===== src/rtl/rr_arbiter8.sv =====
// Round-robin arbiter for 8 requesters with an optional maximum hold time.
// A rotated copy of the request vector is priority-encoded so that the
// requester just after the last winner always has the highest priority.
// All outputs are registered; there is one dead cycle between winners.
module rr_arbiter8 #(
  parameter int HOLD_W   = 8,
  parameter int MAX_HOLD = 16
) (
  input  logic       clk,
  input  logic       rst_n,
  input  logic [7:0] req,
  output logic [7:0] grant,
  output logic [2:0] grant_code,
  output logic       grant_valid,
  output logic       timeout
);

  typedef enum logic {
    IDLE,
    GRANT
  } state_t;

  // Last legal hold count before a forced release; unused when MAX_HOLD is 0.
  localparam bit              TIMEOUT_EN = (MAX_HOLD != 0);
  localparam logic [HOLD_W-1:0] HOLD_LAST =
    TIMEOUT_EN ? HOLD_W'(MAX_HOLD - 1) : '0;
  localparam logic [HOLD_W-1:0] HOLD_SAT = '1;

  state_t            state_q;
  logic [2:0]        ptr_q;
  logic [HOLD_W-1:0] hold_q;
  logic [7:0]        grant_q;
  logic [2:0]        code_q;
  logic              valid_q;
  logic              timeout_q;

  logic [15:0]       req_dbl;
  logic [7:0]        req_rot;
  logic [2:0]        win_off;
  logic [2:0]        win_d;

  // Rotate requests so index 0 of req_rot corresponds to ptr, then take the
  // lowest set bit; adding ptr back (mod 8) gives the winner's real index.
  always_comb begin
    req_dbl = {req, req} >> ptr_q;
    req_rot = req_dbl[7:0];
    win_off = 3'd0;
    for (int i = 7; i >= 0; i--) begin
      if (req_rot[i]) begin
        win_off = 3'(i);
      end
    end
    win_d = ptr_q + win_off;
  end

  // Arbitration state machine with registered outputs and hold counter.
  always_ff @(posedge clk or negedge rst_n) begin
    if (!rst_n) begin
      state_q   <= IDLE;
      ptr_q     <= 3'd0;
      hold_q    <= '0;
      grant_q   <= 8'd0;
      code_q    <= 3'd0;
      valid_q   <= 1'b0;
      timeout_q <= 1'b0;
    end else begin
      timeout_q <= 1'b0;
      case (state_q)
        IDLE: begin
          if (req != 8'd0) begin
            grant_q <= 8'd1 << win_d;
            code_q  <= win_d;
            valid_q <= 1'b1;
            hold_q  <= '0;
            state_q <= GRANT;
          end
        end
        GRANT: begin
          if (!req[code_q]) begin
            // Voluntary release: winner becomes lowest priority next round.
            grant_q <= 8'd0;
            code_q  <= 3'd0;
            valid_q <= 1'b0;
            ptr_q   <= code_q + 3'd1;
            state_q <= IDLE;
          end else if (TIMEOUT_EN && (hold_q == HOLD_LAST)) begin
            // Forced release after MAX_HOLD visible cycles.
            grant_q   <= 8'd0;
            code_q    <= 3'd0;
            valid_q   <= 1'b0;
            ptr_q     <= code_q + 3'd1;
            state_q   <= IDLE;
            timeout_q <= 1'b1;
          end else if (hold_q != HOLD_SAT) begin
            // Saturate so an unlimited hold never wraps into a false timeout.
            hold_q <= hold_q + HOLD_W'(1);
          end
        end
        default: begin
          state_q <= IDLE;
        end
      endcase
    end
  end

  assign grant       = grant_q;
  assign grant_code  = code_q;
  assign grant_valid = valid_q;
  assign timeout     = timeout_q;

endmodule


===== config.mk =====
export PLATFORM = asap7
export DESIGN_NAME = rr_arbiter8
export DESIGN_NICKNAME = d
export VERILOG_FILES = /design/src/rtl/rr_arbiter8.sv
export SDC_FILE = /design/constraint.sdc
export NUM_CORES = 1
export LEC_CHECK = 0
export BUFFER_PORTS_ARGS = -buffer_cell BUFx2_ASAP7_75t_R
export CAP_MARGIN = 15
export CORE_ASPECT_RATIO = 0.9
export CORE_MARGIN = 2.5
export CORE_UTILIZATION = 55
export CORNER = BC
export CTS_BUF_LIST = BUFx4_ASAP7_75t_R BUFx8_ASAP7_75t_R
export CTS_CLUSTER_DIAMETER = 20
export DETAILED_ROUTE_END_ITERATION = 7
export PLACE_DENSITY = 0.75
export SKIP_CTS_REPAIR_TIMING = 1
export SLEW_MARGIN = 20
export SYNTH_ARGS = -nofsm -noshare
export SYNTH_HDL_FRONTEND = slang
export SYNTH_SLANG_ARGS = --single-unit

===== constraint.sdc =====
# times in ps, capacitances in fF
create_clock -name clk -period 415 [get_ports clk]
set_input_delay 20.75 -clock clk [delete_from_list [all_inputs] [get_ports clk]]
set_output_delay 20.75 -clock clk [all_outputs]
set_load 5 [all_outputs]

# Word level (Yosys, flattened, before mapping)
# Index checks and enable logic that the tools add are counted.
dict set report totals {
  input_bits 10
  output_inout_bits 13
  word_cells 62
  regBits 25
}
dict set report classes {
  order_cmp 1
  shift 2
  mux 36
  n_reduce_logical 4
  n_eq_ne 8
  add_sub_neg 3
  bitwise 1
}
# operator n
set op_table {}
lappend op_table {{2-to-1 mux 8 bit} 7}
lappend op_table {{2-to-1 mux 3 bit} 13}
lappend op_table {{one-hot mux 8 bit (2 select lines)} 2}
lappend op_table {{>> shifter 16 x 3 -> 8 bit} 1}
lappend op_table {{2-to-1 mux 1 bit} 10}
lappend op_table {{adder 8 x 1 -> 8 bit, second input constant} 1}
lappend op_table {{== test 8 x 4 -> 1 bit, second input constant} 1}
lappend op_table {{!= test 8 bit, second input constant} 1}
lappend op_table {{nonzero test 8 bit} 1}
lappend op_table {{left shift 1 x 3 -> 8 bit, first input constant} 1}
lappend op_table {{!= test 2 x 1 -> 1 bit, second input constant} 3}
lappend op_table {{one-hot mux 3 bit (2 select lines)} 1}
lappend op_table {{< comparator 3 x 4 -> 1 bit, second input constant} 1}
lappend op_table {{!= test 2 bit, second input constant} 2}
lappend op_table {{one-hot mux 1 bit (2 select lines)} 2}
lappend op_table {{AND reduction 2 bit} 2}
lappend op_table {{AND reduction 4 bit} 1}
lappend op_table {{adder 3 x 1 -> 3 bit, second input constant} 1}
lappend op_table {{adder 3 bit} 1}
lappend op_table {{binary-select mux 1 bit (select 3 bit)} 1}
lappend op_table {{!= test 3 x 2 -> 1 bit, second input constant} 1}
lappend op_table {{NOT 1 bit} 1}

# Depth between registers and ports, before layout
# Gate-level depths: netlist (run 1).
dict set report logic_depth {
  ltp_word 13
  depth_mapped 14
  mapped_depth_nobuf 12
}

# Worst setup path before layout (run 1)
# Ideal clock, no wire load.
dict set report synth_path {
  path_kind {flip-flop to flip-flop}
  from {register ptr_q[1]}
  to {register grant_q[0], in the netlist grant[0]}
  slack_ps 96.5
  path_buffers 2
  t_arrival_ps 302.9
  t_required_ps 399.4
  setup_ps 15.6
  synth_period_minus_slack_ps 318.5
  stages_incl_launch_ff 14
  path_cell_list {DFFASRHQNx1 > BUFx6f > BUFx12f > NAND2x1 > OA21x2 > AOI21x1 > AND2x2 > OR4x1 > NAND2x1 > AO21x1 > OR2x2 > FAx1 > OR4x1 > OAI22x1}
}
dict set report synth_via {
  elab_chain_cells 13
}
# item line
set synth_lines {}
lappend synth_lines {{start: declaration} 30} ;# logic [2:0] ptr_q;
lappend synth_lines {{start signal: assignment} 84} ;# ptr_q <= code_q + 3'd1;
lappend synth_lines {{start signal: assignment} 91} ;# ptr_q <= code_q + 3'd1;
lappend synth_lines {{>> shifter 16 x 3 -> 8 bit} 45} ;# req_dbl = {req, req} >> ptr_q;
lappend synth_lines {{2-to-1 mux 3 bit (8 in a row)} 49} ;# if (req_rot[i]) begin
lappend synth_lines {{adder 3 bit (*)} 53} ;# win_d = ptr_q + win_off;
lappend synth_lines {{left shift 1 x 3 -> 8 bit (*)} 71} ;# grant_q <= 8'd1 << win_d;
lappend synth_lines {{2-to-1 mux 8 bit (*)} 70} ;# if (req != 8'd0) begin
lappend synth_lines {{one-hot mux 8 bit (2 select lines) (*)} 68} ;# case (state_q)
lappend synth_lines {{end signal: assignment} 71}
lappend synth_lines {{end: declaration} 32} ;# logic [7:0] grant_q;
# Mark *: on every way between the ends. The rest lies on a longest branch, timed or not. The select of a mux whose other input is x is not followed.
# A chain may end at the register's enable or synchronous reset.

# Final worst setup path (run 1)
dict set report layout_path {
  from {register ptr_q[1]}
  to {register grant_q[4], in the netlist grant[4]}
}
# The elaborated chain is that of the path after synthesis.

==> results.json, run 1 <==
{
  "grt_start_max_net_pins": 26,
  "die-area_um2": 150.4,
  "cts-htree-levels": 1,
  "synth_common_cells": "29 x INVx1, 25 x DFFASRHQNx1, 22 x NAND2x1",
  "numCtsBuffers": 3,
  "crit_slowest_cell": "FAx1",
  "grt_pass1_wl_um": 890,
  "crit_type": "flop to flop",
  "synth_xor_area_share_pct": 3.369,
  "synth_compound_area_share_pct": 32.23,
  "finish.utilization_pct": 66.40,
  "n_antenna_cell": 0,
  "overflow": 0,
  "fill_cells": 288,
  "initialDrtViolationCount": 68,
  "clock_path_buffers": 2,
  "timing.rr.end": "grant[4]$_DFFE_PN0P_",
  "totalWireLength_um": 556,
  "synth_top_cell_area_share_pct": 32.68,
  "cap_violations": 0,
  "setup_violations": 0,
  "synth_cell_type_count": 35,
  "topRoutingLayerUsed": "M5",
  "ant_nets": 0,
  "hold_violations": 3,
  "route.m3.wl_um": 236,
  "ys_ff_latch": 25,
  "dr.pass1.iters": 2,
  "rr_worst_depth": 12,
  "power_uw": 737.5,
  "synth_most_common_cell": "INVx1",
  "hold_ws_ps": -1.369,
  "fin_crit_sh_pct": 81.22,
  "synth_comb_area_leader": "compound AO/OA/AOI/OAI gates",
  "critPathLaunchType": "flop",
  "gp_congestion": 0.5379,
  "chipHeight_um": 11.89,
  "clkSlewWorstSetupHoldPaths_ps": 21,
  "drc": 0,
  "syn_avg_cell_area_um2": 0.1324,
  "clock-sinks": 25,
  "switching_share_pct": 50.44,
  "place_hpwl_um": 439.7,
  "tightest_slew_ps": 81.00,
  "endpoint_kind": "flop",
  "synth_ff_type": "DFFASRHQNx1",
  "synth_fa_ha_area_share_pct": 1.156,
  "port_buffers": 22,
  "yosys.area.top_type": "DFFASRHQNx1",
  "required_ps": 443,
  "avgRoutedWirePerCell_um": 1.776,
  "worstPathCellList": "BUFx3 -> NAND2x1 -> OA211x2 -> OR2x2 -> AOI221x1 -> OR4x1 -> NAND2x1 -> AO21x1 -> OR2x2 -> FAx1 -> OR4x1 -> OAI22x1",
  "start_util_pct": 58.78,
  "finalClockSkew_ps": 2.940,
  "status": "finished, violations left",
  "clk_latency_ps": 41,
  "slowest_delay_ps": 49,
  "cts_tree": "done",
  "worst_ep_arrival_time_ps": 365,
  "synth-seq-area-share_pct": 32.68,
  "startpoint": "ptr_q[1]$_DFFE_PN0P_",
  "slew_viol_final": 0,
  "setup_tns_ps": 0,
  "routed-wl-m4_um": 74,
  "r2r_start": "ptr_q[1]$_DFFE_PN0P_",
  "combPwrFrac_pct": 73.4,
  "clockRootBuffer": "BUFx4",
  "layout-drive-gt1-share_pct": 32.45,
  "core_area_um2": 49.34,
  "die_width_um": 12.65,
  "maxSlewHeadroom_pct": 74.69,
  "crit_path_end": "grant[4]$_DFFE_PN0P_",
  "netlist_instances": 219,
  "ys_warn_count": 1,
  "hp-class": "primary input to async pin",
  "track_usage_pct": 4.415,
  "p_clk_share_pct": 6.2,
  "ioPinCount": 23,
  "rsz0062_at_grt": "false",
  "worst-path-max-fanout": 25,
  "p_int_uw": 365.5,
  "vias": 2149,
  "netlist_area_um2": 29.00,
  "final.min_clock_period_ps": 337.1,
  "wl_m2_um": 231,
  "p_seq_share_pct": 20.4,
  "fmax_mhz": 2967,
  "grt_pass1_vias": 1865,
  "async_reset_ff_share_pct": 100.0,
  "power.density_nw_per_um2": 22510,
  "nets": 277,
  "area_growth_pct": 12.97,
  "yosys-top-cells-area": "DFFASRHQNx1 33%, NAND2x1 6.6%, OA211x2 6.4%",
  "switchingPower_uw": 372.0,
  "p_leak_uw": 0.01586,
  "floorplan.rows": 24,
  "via_per_inst": 6.866,
  "synth-simple-area-share_pct": 21.87,
  "ir_drop_uv": 4748,
  "rrSetupSlack_ps": 78,
  "violations": "hold timing"
}
-- flip-flops by register name, summed over array words and instances, names as in the netlist --
name,cells
grant_valid,1
grant_code,3
grant,8
ptr_q,3
hold_q,8
state_q,1
timeout,1
-- power groups by stage --
stage	Clock [uW]	Sequential, uW	Combinational [uW]
after floorplan	0	140	523
after global placement	0	152	536
after detailed placement	0	153	539
after CTS	46.3	150	540
after global routing	48.4	153	564
final	45.9	150	541
-- worst min path at each step --
| stage | from | end | slack, ps | depth (start not counted) |
|---|---|---|---|---|
| 2_1_floorplan | rst_n | grant[0]$_DFFE_PN0P_ | 4 | 0 |
| 3_3_place_gp | rst_n | hold_q[1]$_DFFE_PN0P_ | 35 | 1 |
| 3_5_place_dp | rst_n | hold_q[1]$_DFFE_PN0P_ | 35 | 1 |
| 4_1_cts | rst_n | hold_q[1]$_DFFE_PN0P_ | -11 | 1 |
| 5_1_grt | rst_n | hold_q[2]$_DFFE_PN0P_ | 0.7 | 2 |
| 6_report | rst_n | hold_q[2]$_DFFE_PN0P_ | -1 | 2 |
-- layer usage --
metal	GRT usage, %	up-vias
M1	-	833
M2	11.00	1190
M3	7.614	115
M4	2.054	11
M5	0.7709	0
M6	0	0
M7	0	-
-- cell usage in the layout (no fill, tap or decap) --
master / count
AND2x2: 4
AND3x1: 5
AND4x1: 3
AND5x1: 2
AO21x1: 10
AO22x2: 5
AO31x2: 1
AO32x1: 1
AOI211x1: 6
AOI21x1: 10
AOI221x1: 1
BUFx2: 24
BUFx3: 4
BUFx4: 3
DFFASRHQNx1: 25
FAx1: 1
INVx1: 29
INVx2: 2
MAJx2: 1
NAND2x1: 22
NAND2x2: 1
NOR2x1: 10
NOR3x1: 1
OA211x2: 16
OA21x2: 13
OAI21x1: 4
OAI22x1: 9
OR2x2: 7
OR3x1: 9
OR4x1: 5
TIEHIx1: 25
XNOR2x1: 1
XNOR2x2: 2
XOR2x2: 3
-- critical path, delay by kind of cell (launching register included) --
family	cells	cell delay, ps
buf+inv	1	31
simple gates	6	131
fa+ha+maj	1	49
flops	1	42
compound gates	4	64
-- area by class of cell --
cell class	count	area, um^2	area share (%)
clock buffer	3	0.3062	0.9346
clock inverter	1	0.05832	0.1780
inverter	30	1.327	4.050
multi-input combinational	153	17.00	51.89
sequential	25	9.477	28.93
tap	48	1.400	4.272
tie	25	1.094	3.338
timing repair buffer	28	2.100	6.409
-- cell families (layout without fill, tap and decap cells) --
logic type | after synthesis | count (layout)
AND/OR/NAND/NOR | 69 | 69
XOR/XNOR | 6 | 6
buffers and inverters | 40 | 62
flip-flops | 25 | 25
AO/OA/AOI/OAI | 76 | 76
adder cells (fa/ha/maj) | 2 | 2
other | 1 | 25
-- per-stage QoR --
| step | setup slack, ps | instances | area, um^2 |
|---|---|---|---|
| after CTS | 82.96 | 311 | 32.62 |
| after detailed placement | 85.05 | 307 | 32.25 |
| final | 77.93 | 313 | 32.76 |
| after floorplan | 96.52 | 243 | 30.05 |
| after global placement | 88.12 | 307 | 32.25 |
| after global routing | 68.27 | 313 | 32.76 |
Note: power is estimated with default switching activity, not from simulation.
==> inputs of run 2 (changes only) <==
--- a/config.mk
+++ b/config.mk
@@ -14,7 +14,7 @@
 export CTS_BUF_LIST = BUFx4_ASAP7_75t_R BUFx8_ASAP7_75t_R
 export CTS_CLUSTER_DIAMETER = 20
 export DETAILED_ROUTE_END_ITERATION = 7
-export PLACE_DENSITY = 0.75
+export PLACE_DENSITY = 0.78
 export SKIP_CTS_REPAIR_TIMING = 1
 export SLEW_MARGIN = 20
 export SYNTH_ARGS = -nofsm -noshare
==> constraint.sdc (replaced) <==
# times in ps, capacitances in fF
create_clock -name clk -period 270 [get_ports clk]
set_input_delay 13.5 -clock clk [delete_from_list [all_inputs] [get_ports clk]]
set_output_delay 13.5 -clock clk [all_outputs]
set_load 5 [all_outputs]
==> results.json, run 2 (synthesis results as in run 1) <==
{
  "status": "finished, violations left",
  "violations": "setup timing",
  "start_util_pct": 58.78,
  "ant_nets": 0,
  "cap_violations": 0,
  "maxSlewHeadroom_pct": 74.03,
  "slew_viol_final": 0,
  "layout-drive-gt1-share_pct": 42.67,
  "switching_share_pct": 46.57,
  "n_antenna_cell": 0,
  "rsz0062_at_grt": "true",
  "cts_tree": "done",
  "worst-path-max-fanout": 6,
  "clockRootBuffer": "BUFx4",
  "layout_commonest_cell": "BUFx3",
  "floorplan.rows": 24,
  "avgRoutedWirePerCell_um": 1.710,
  "numCtsBuffers": 3,
  "required_ps": 297,
  "chipHeight_um": 11.89,
  "p_seq_share_pct": 16.3,
  "clock-sinks": 25,
  "hp-class": "primary input to async pin",
  "track_usage_pct": 4.659,
  "p_clk_share_pct": 5.9,
  "area_growth_pct": 26.95,
  "clk_latency_ps": 41,
  "die-area_um2": 150.4,
  "place_inst": 344,
  "crit_type": "flop to flop",
  "wl_m2_um": 243,
  "clock_path_buffers": 2,
  "gp_congestion": 0.5513,
  "ioPinCount": 23,
  "power.density_nw_per_um2": 36180,
  "nets": 319,
  "finish.utilization_pct": 74.62,
  "ir_drop_uv": 7687,
  "fill_cells": 267,
  "cts-htree-levels": 1,
  "fmax_mhz": 3110,
  "finalClockSkew_ps": 2.485,
  "critPathLaunchType": "flop",
  "tightest_slew_ps": 83.11,
  "p_leak_uw": 0.01954,
  "place_hpwl_um": 476.1,
  "final_cell_mix": "42 x BUFx3, 29 x INVx1, 25 x BUFx2, 25 x DFFASRHQNx1, 25 x TIEHIx1",
  "setup_tns_ps": -438.2,
  "combPwrFrac_pct": 77.9,
  "endpoint_kind": "flop",
  "core_area_um2": 49.34,
  "grt_pass1_wl_um": 948,
  "overflow": 0,
  "hold_violations": 0,
  "totalWireLength_um": 607,
  "clkSlewWorstSetupHoldPaths_ps": 20,
  "drc": 0,
  "initialDrtViolationCount": 41,
  "hold_ws_ps": 6.238,
  "vias": 2388,
  "port_buffers": 22,
  "dr.pass1.iters": 3,
  "fin_cells": 355,
  "p_int_uw": 711.7,
  "fin_crit_sh_pct": 119.1,
  "final.min_clock_period_ps": 321.6,
  "switchingPower_uw": 620.3,
  "die_width_um": 12.65,
  "route.m3.wl_um": 280,
  "grt_start_max_net_pins": 26,
  "worst_ep_arrival_time_ps": 348,
  "via_per_inst": 6.727,
  "setup_violations": 11,
  "worst_slack_ps": -51.56,
  "grt_pass1_vias": 2081,
  "routed-wl-m4_um": 72
}
[run 2: area by class of cell]
cell class,count,area (um^2),area share [%]
Inverter,30,1.327,3.604
Clock buffer,4,0.4082,1.109
Sequential cell,25,9.477,25.74
Timing Repair Buffer,70,5.934,16.12
Tie cell,25,1.094,2.970
Tap cell,48,1.400,3.802
Multi-Input combinational cell,153,17.18,46.65
[run 2: per-stage QoR]
step	worst slack, ps	power, uW	area [um^2]
2_1_floorplan	-45.79	1024	30.11
3_3_place_gp	-40.98	1205	35.60
3_5_place_dp	-46.64	1214	35.60
4_1_cts	-50.70	1292	36.01
5_1_grt	-59.23	1376	36.81
6_report	-51.56	1332	36.81
[run 2: worst paths after layout]
path | cells after the start | slack (ps) | endpoint | from
max in group asynchronous | 3 | 246 | hold_q[0]$_DFFE_PN0P_ | rst_n
hold reg to reg | 1 | 39 | grant[2]$_DFFE_PN0P_ | grant[2]$_DFFE_PN0P_
setup / recovery | 14 | -52 | grant[0]$_DFFE_PN0P_ | ptr_q[1]$_DFFE_PN0P_
hold / removal | 3 | 6 | hold_q[6]$_DFFE_PN0P_ | rst_n
min in group clk | 4 | 18 | grant_valid$_DFFE_PN0P_ | req[5]
setup reg to reg | 14 | -52 | grant[0]$_DFFE_PN0P_ | ptr_q[1]$_DFFE_PN0P_
[run 2: power by group through the flow]
stage | Clock (uW) | Combinational, uW | Sequential [uW]
after floorplan | 0 | 809 | 215
after global placement | 0 | 988 | 217
after detailed placement | 0 | 997 | 217
after CTS | 78.0 | 1000 | 214
after global routing | 81.1 | 1080 | 219
final | 78.0 | 1040 | 216
[run 2: worst max-delay path, stage by stage (launching register included)]
cell and delay (ps):
DFFASRHQNx1 55, BUFx6f 21, NAND2x2 7, OA211x2 30, AOI21x1 13, AOI221x1 14, OR4x1 30, NAND2x1 13
AO21x1 14, OR2x2 15, FAx1 17, BUFx3 19, XNOR2x1 20, OR4x1 28, OAI22x1 11
[run 2: per-layer routing]
| metal | vias to the layer above | global-route usage, % | share of wire, % |
|---|---|---|---|
| M5 | 0 | 0.6333 | 1.6 |
| M3 | 134 | 8.821 | 46 |
| M1 | 917 | - | - |
| M6 | 0 | 0 | 0 |
| M4 | 14 | 1.976 | 12 |
| M7 | - | 0 | 0 |
| M2 | 1323 | 11.06 | 40 |
==> inputs of run 3 (changes only) <==
==> constraint.sdc (replaced) <==
# times in ps, capacitances in fF
create_clock -name clk -period 270 [get_ports clk]
set_input_delay 40.5 -clock clk [delete_from_list [all_inputs] [get_ports clk]]
set_output_delay 40.5 -clock clk [all_outputs]
set_load 5 [all_outputs]
==> results.json, run 3 (synthesis results as in run 1) <==
{
  "status": "finished, violations left",
  "violations": "setup timing",
  "rrSetupSlack_ps": -48,
  "n_antenna_cell": 0,
  "cts_tree": "done",
  "finalClockSkew_ps": 2.090,
  "worst_slack_ps": -48.30,
  "required_ps": 297,
  "slowest_delay_ps": 54,
  "final.min_clock_period_ps": 318.3,
  "place_area_um2": 35.52,
  "critPathLaunchType": "flop",
  "ioPinCount": 23,
  "worst_ep_arrival_time_ps": 345,
  "maxSlewHeadroom_pct": 75.04,
  "place_hpwl_um": 477.1,
  "hp-class": "primary input to async pin",
  "clockRootBuffer": "BUFx4",
  "worstPathCellList": "BUFx6f -> NAND2x1 -> OA211x2 -> OR2x2 -> AOI221x1 -> OR4x1 -> NAND2x1 -> AO21x1 -> OR2x2 -> FAx1 -> BUFx3 -> XNOR2x1 -> OR4x1 -> OAI22x1",
  "p_clk_share_pct": 5.9,
  "power.density_nw_per_um2": 36020,
  "start_util_pct": 58.78,
  "route.m3.wl_um": 273,
  "chipHeight_um": 11.89,
  "timing.rr.end": "grant[0]$_DFFE_PN0P_",
  "ir_drop_uv": 8812,
  "port_buffers": 22,
  "switchingPower_uw": 612.9,
  "core_area_um2": 49.34,
  "final_cell_mix": "43 x BUFx3, 28 x INVx1, 25 x DFFASRHQNx1, 25 x TIEHIx1, 22 x BUFx2",
  "die_width_um": 12.65,
  "r2r_start": "ptr_q[1]$_DFFE_PN0P_",
  "area_growth_pct": 25.64,
  "worst-path-max-fanout": 6,
  "slew_viol_final": 0,
  "cts-htree-levels": 1,
  "routed-wl-m4_um": 70,
  "setup_violations": 11,
  "dp_slack_ps": -45.43,
  "avgRoutedWirePerCell_um": 1.679,
  "overflow": 0,
  "combPwrFrac_pct": 76.9,
  "crit_type": "flop to flop",
  "clkSlewWorstSetupHoldPaths_ps": 20,
  "layout_commonest_cell": "BUFx3",
  "track_usage_pct": 4.613,
  "cap_violations": 0,
  "p_seq_share_pct": 17.1,
  "rr_worst_depth": 14,
  "fin_cells": 352,
  "dr.pass1.iters": 4,
  "nets": 316,
  "totalWireLength_um": 591,
  "grt_pass1_wl_um": 935,
  "finish.utilization_pct": 73.85,
  "clock_path_buffers": 2,
  "ant_nets": 0,
  "vias": 2334,
  "rsz0062_at_grt": "true",
  "clock-sinks": 25,
  "initialDrtViolationCount": 96,
  "drc": 0,
  "hold_violations": 0,
  "grt_pass1_vias": 2033,
  "grt_start_max_net_pins": 26,
  "fmax_mhz": 3142,
  "power_uw": 1312,
  "numCtsBuffers": 3,
  "tightest_slew_ps": 79.87,
  "floorplan.rows": 24,
  "wl_m2_um": 237,
  "fill_cells": 303,
  "endpoint_kind": "flop",
  "switching_share_pct": 46.70,
  "layout-drive-gt1-share_pct": 41.78,
  "final_cell_area_um2": 36.44,
  "crit_slowest_cell": "DFFASRHQNx1",
  "p_leak_uw": 0.01910,
  "via_per_inst": 6.631,
  "gp_congestion": 0.5420,
  "p_int_uw": 699.4,
  "fin_crit_sh_pct": 117.9,
  "die-area_um2": 150.4,
  "place_inst": 343,
  "clk_latency_ps": 40
}
-- run 3: changes by cell type in the layout (fill, tap and decap cells not counted), sizes merged --
cell  previous run  this run
BUF             74        71
-- run 3: worst max-delay path by stage --
stage                                       to  slack (ps)                  from  cells past startpoint
after floorplan           grant[0]$_DFFE_PN0P_         -46  ptr_q[1]$_DFFE_PN0P_                     13
after global placement    grant[0]$_DFFE_PN0P_         -41  ptr_q[1]$_DFFE_PN0P_                     14
after detailed placement  grant[0]$_DFFE_PN0P_         -45  ptr_q[1]$_DFFE_PN0P_                     14
after CTS                 grant[0]$_DFFE_PN0P_         -49  ptr_q[1]$_DFFE_PN0P_                     14
after global routing      grant[0]$_DFFE_PN0P_         -56  ptr_q[1]$_DFFE_PN0P_                     14
final                     grant[0]$_DFFE_PN0P_         -48  ptr_q[1]$_DFFE_PN0P_                     14
-- run 3: power by group through the flow --
stage	registers, uW	logic (uW)	clock network, uW
after global placement	225	969	0
after CTS	223	981	77.4
final	225	1010	77.9
after global routing	228	1050	80.6
after floorplan	215	809	0
after detailed placement	226	978	0
-- run 3: area by class of cell --
type / instances / area (um^2) / share of cell area [%]
Clock buffer: 4 / 0.4082 / 1.120
Tie cell: 25 / 1.094 / 3.001
Timing Repair Buffer: 67 / 5.657 / 15.53
Multi-Input combinational cell: 153 / 17.06 / 46.82
Sequential cell: 25 / 9.477 / 26.01
Tap cell: 48 / 1.400 / 3.842
Inverter: 30 / 1.341 / 3.681
-- run 3: critical path: cells and delay by family, from the launching register on --
kind / cells / cell delay, ps
fa+ha+maj: 1 / 15
simple gates: 6 / 115
xor+xnor: 1 / 20
buf+inv: 2 / 39
compound gates: 4 / 59
flops: 1 / 54
-- run 3: layer usage --
metal	vias up	GRT usage, %	part of all wire [%]
M7	-	0	0
M6	0	0	0
M5	0	0.6333	1.5
M4	10	2.002	12
M3	122	8.616	46
M2	1291	11.03	40
M1	911	-	-
-- run 3: per-stage QoR --
step	hold WS [ps]	setup TNS [ps]
after CTS	11.21	-384.6
after global routing	10.44	-484.1
after detailed placement	39.12	-353.7
after floorplan	23.60	-359.1
after global placement	38.58	-327.6
final	9.508	-406.2
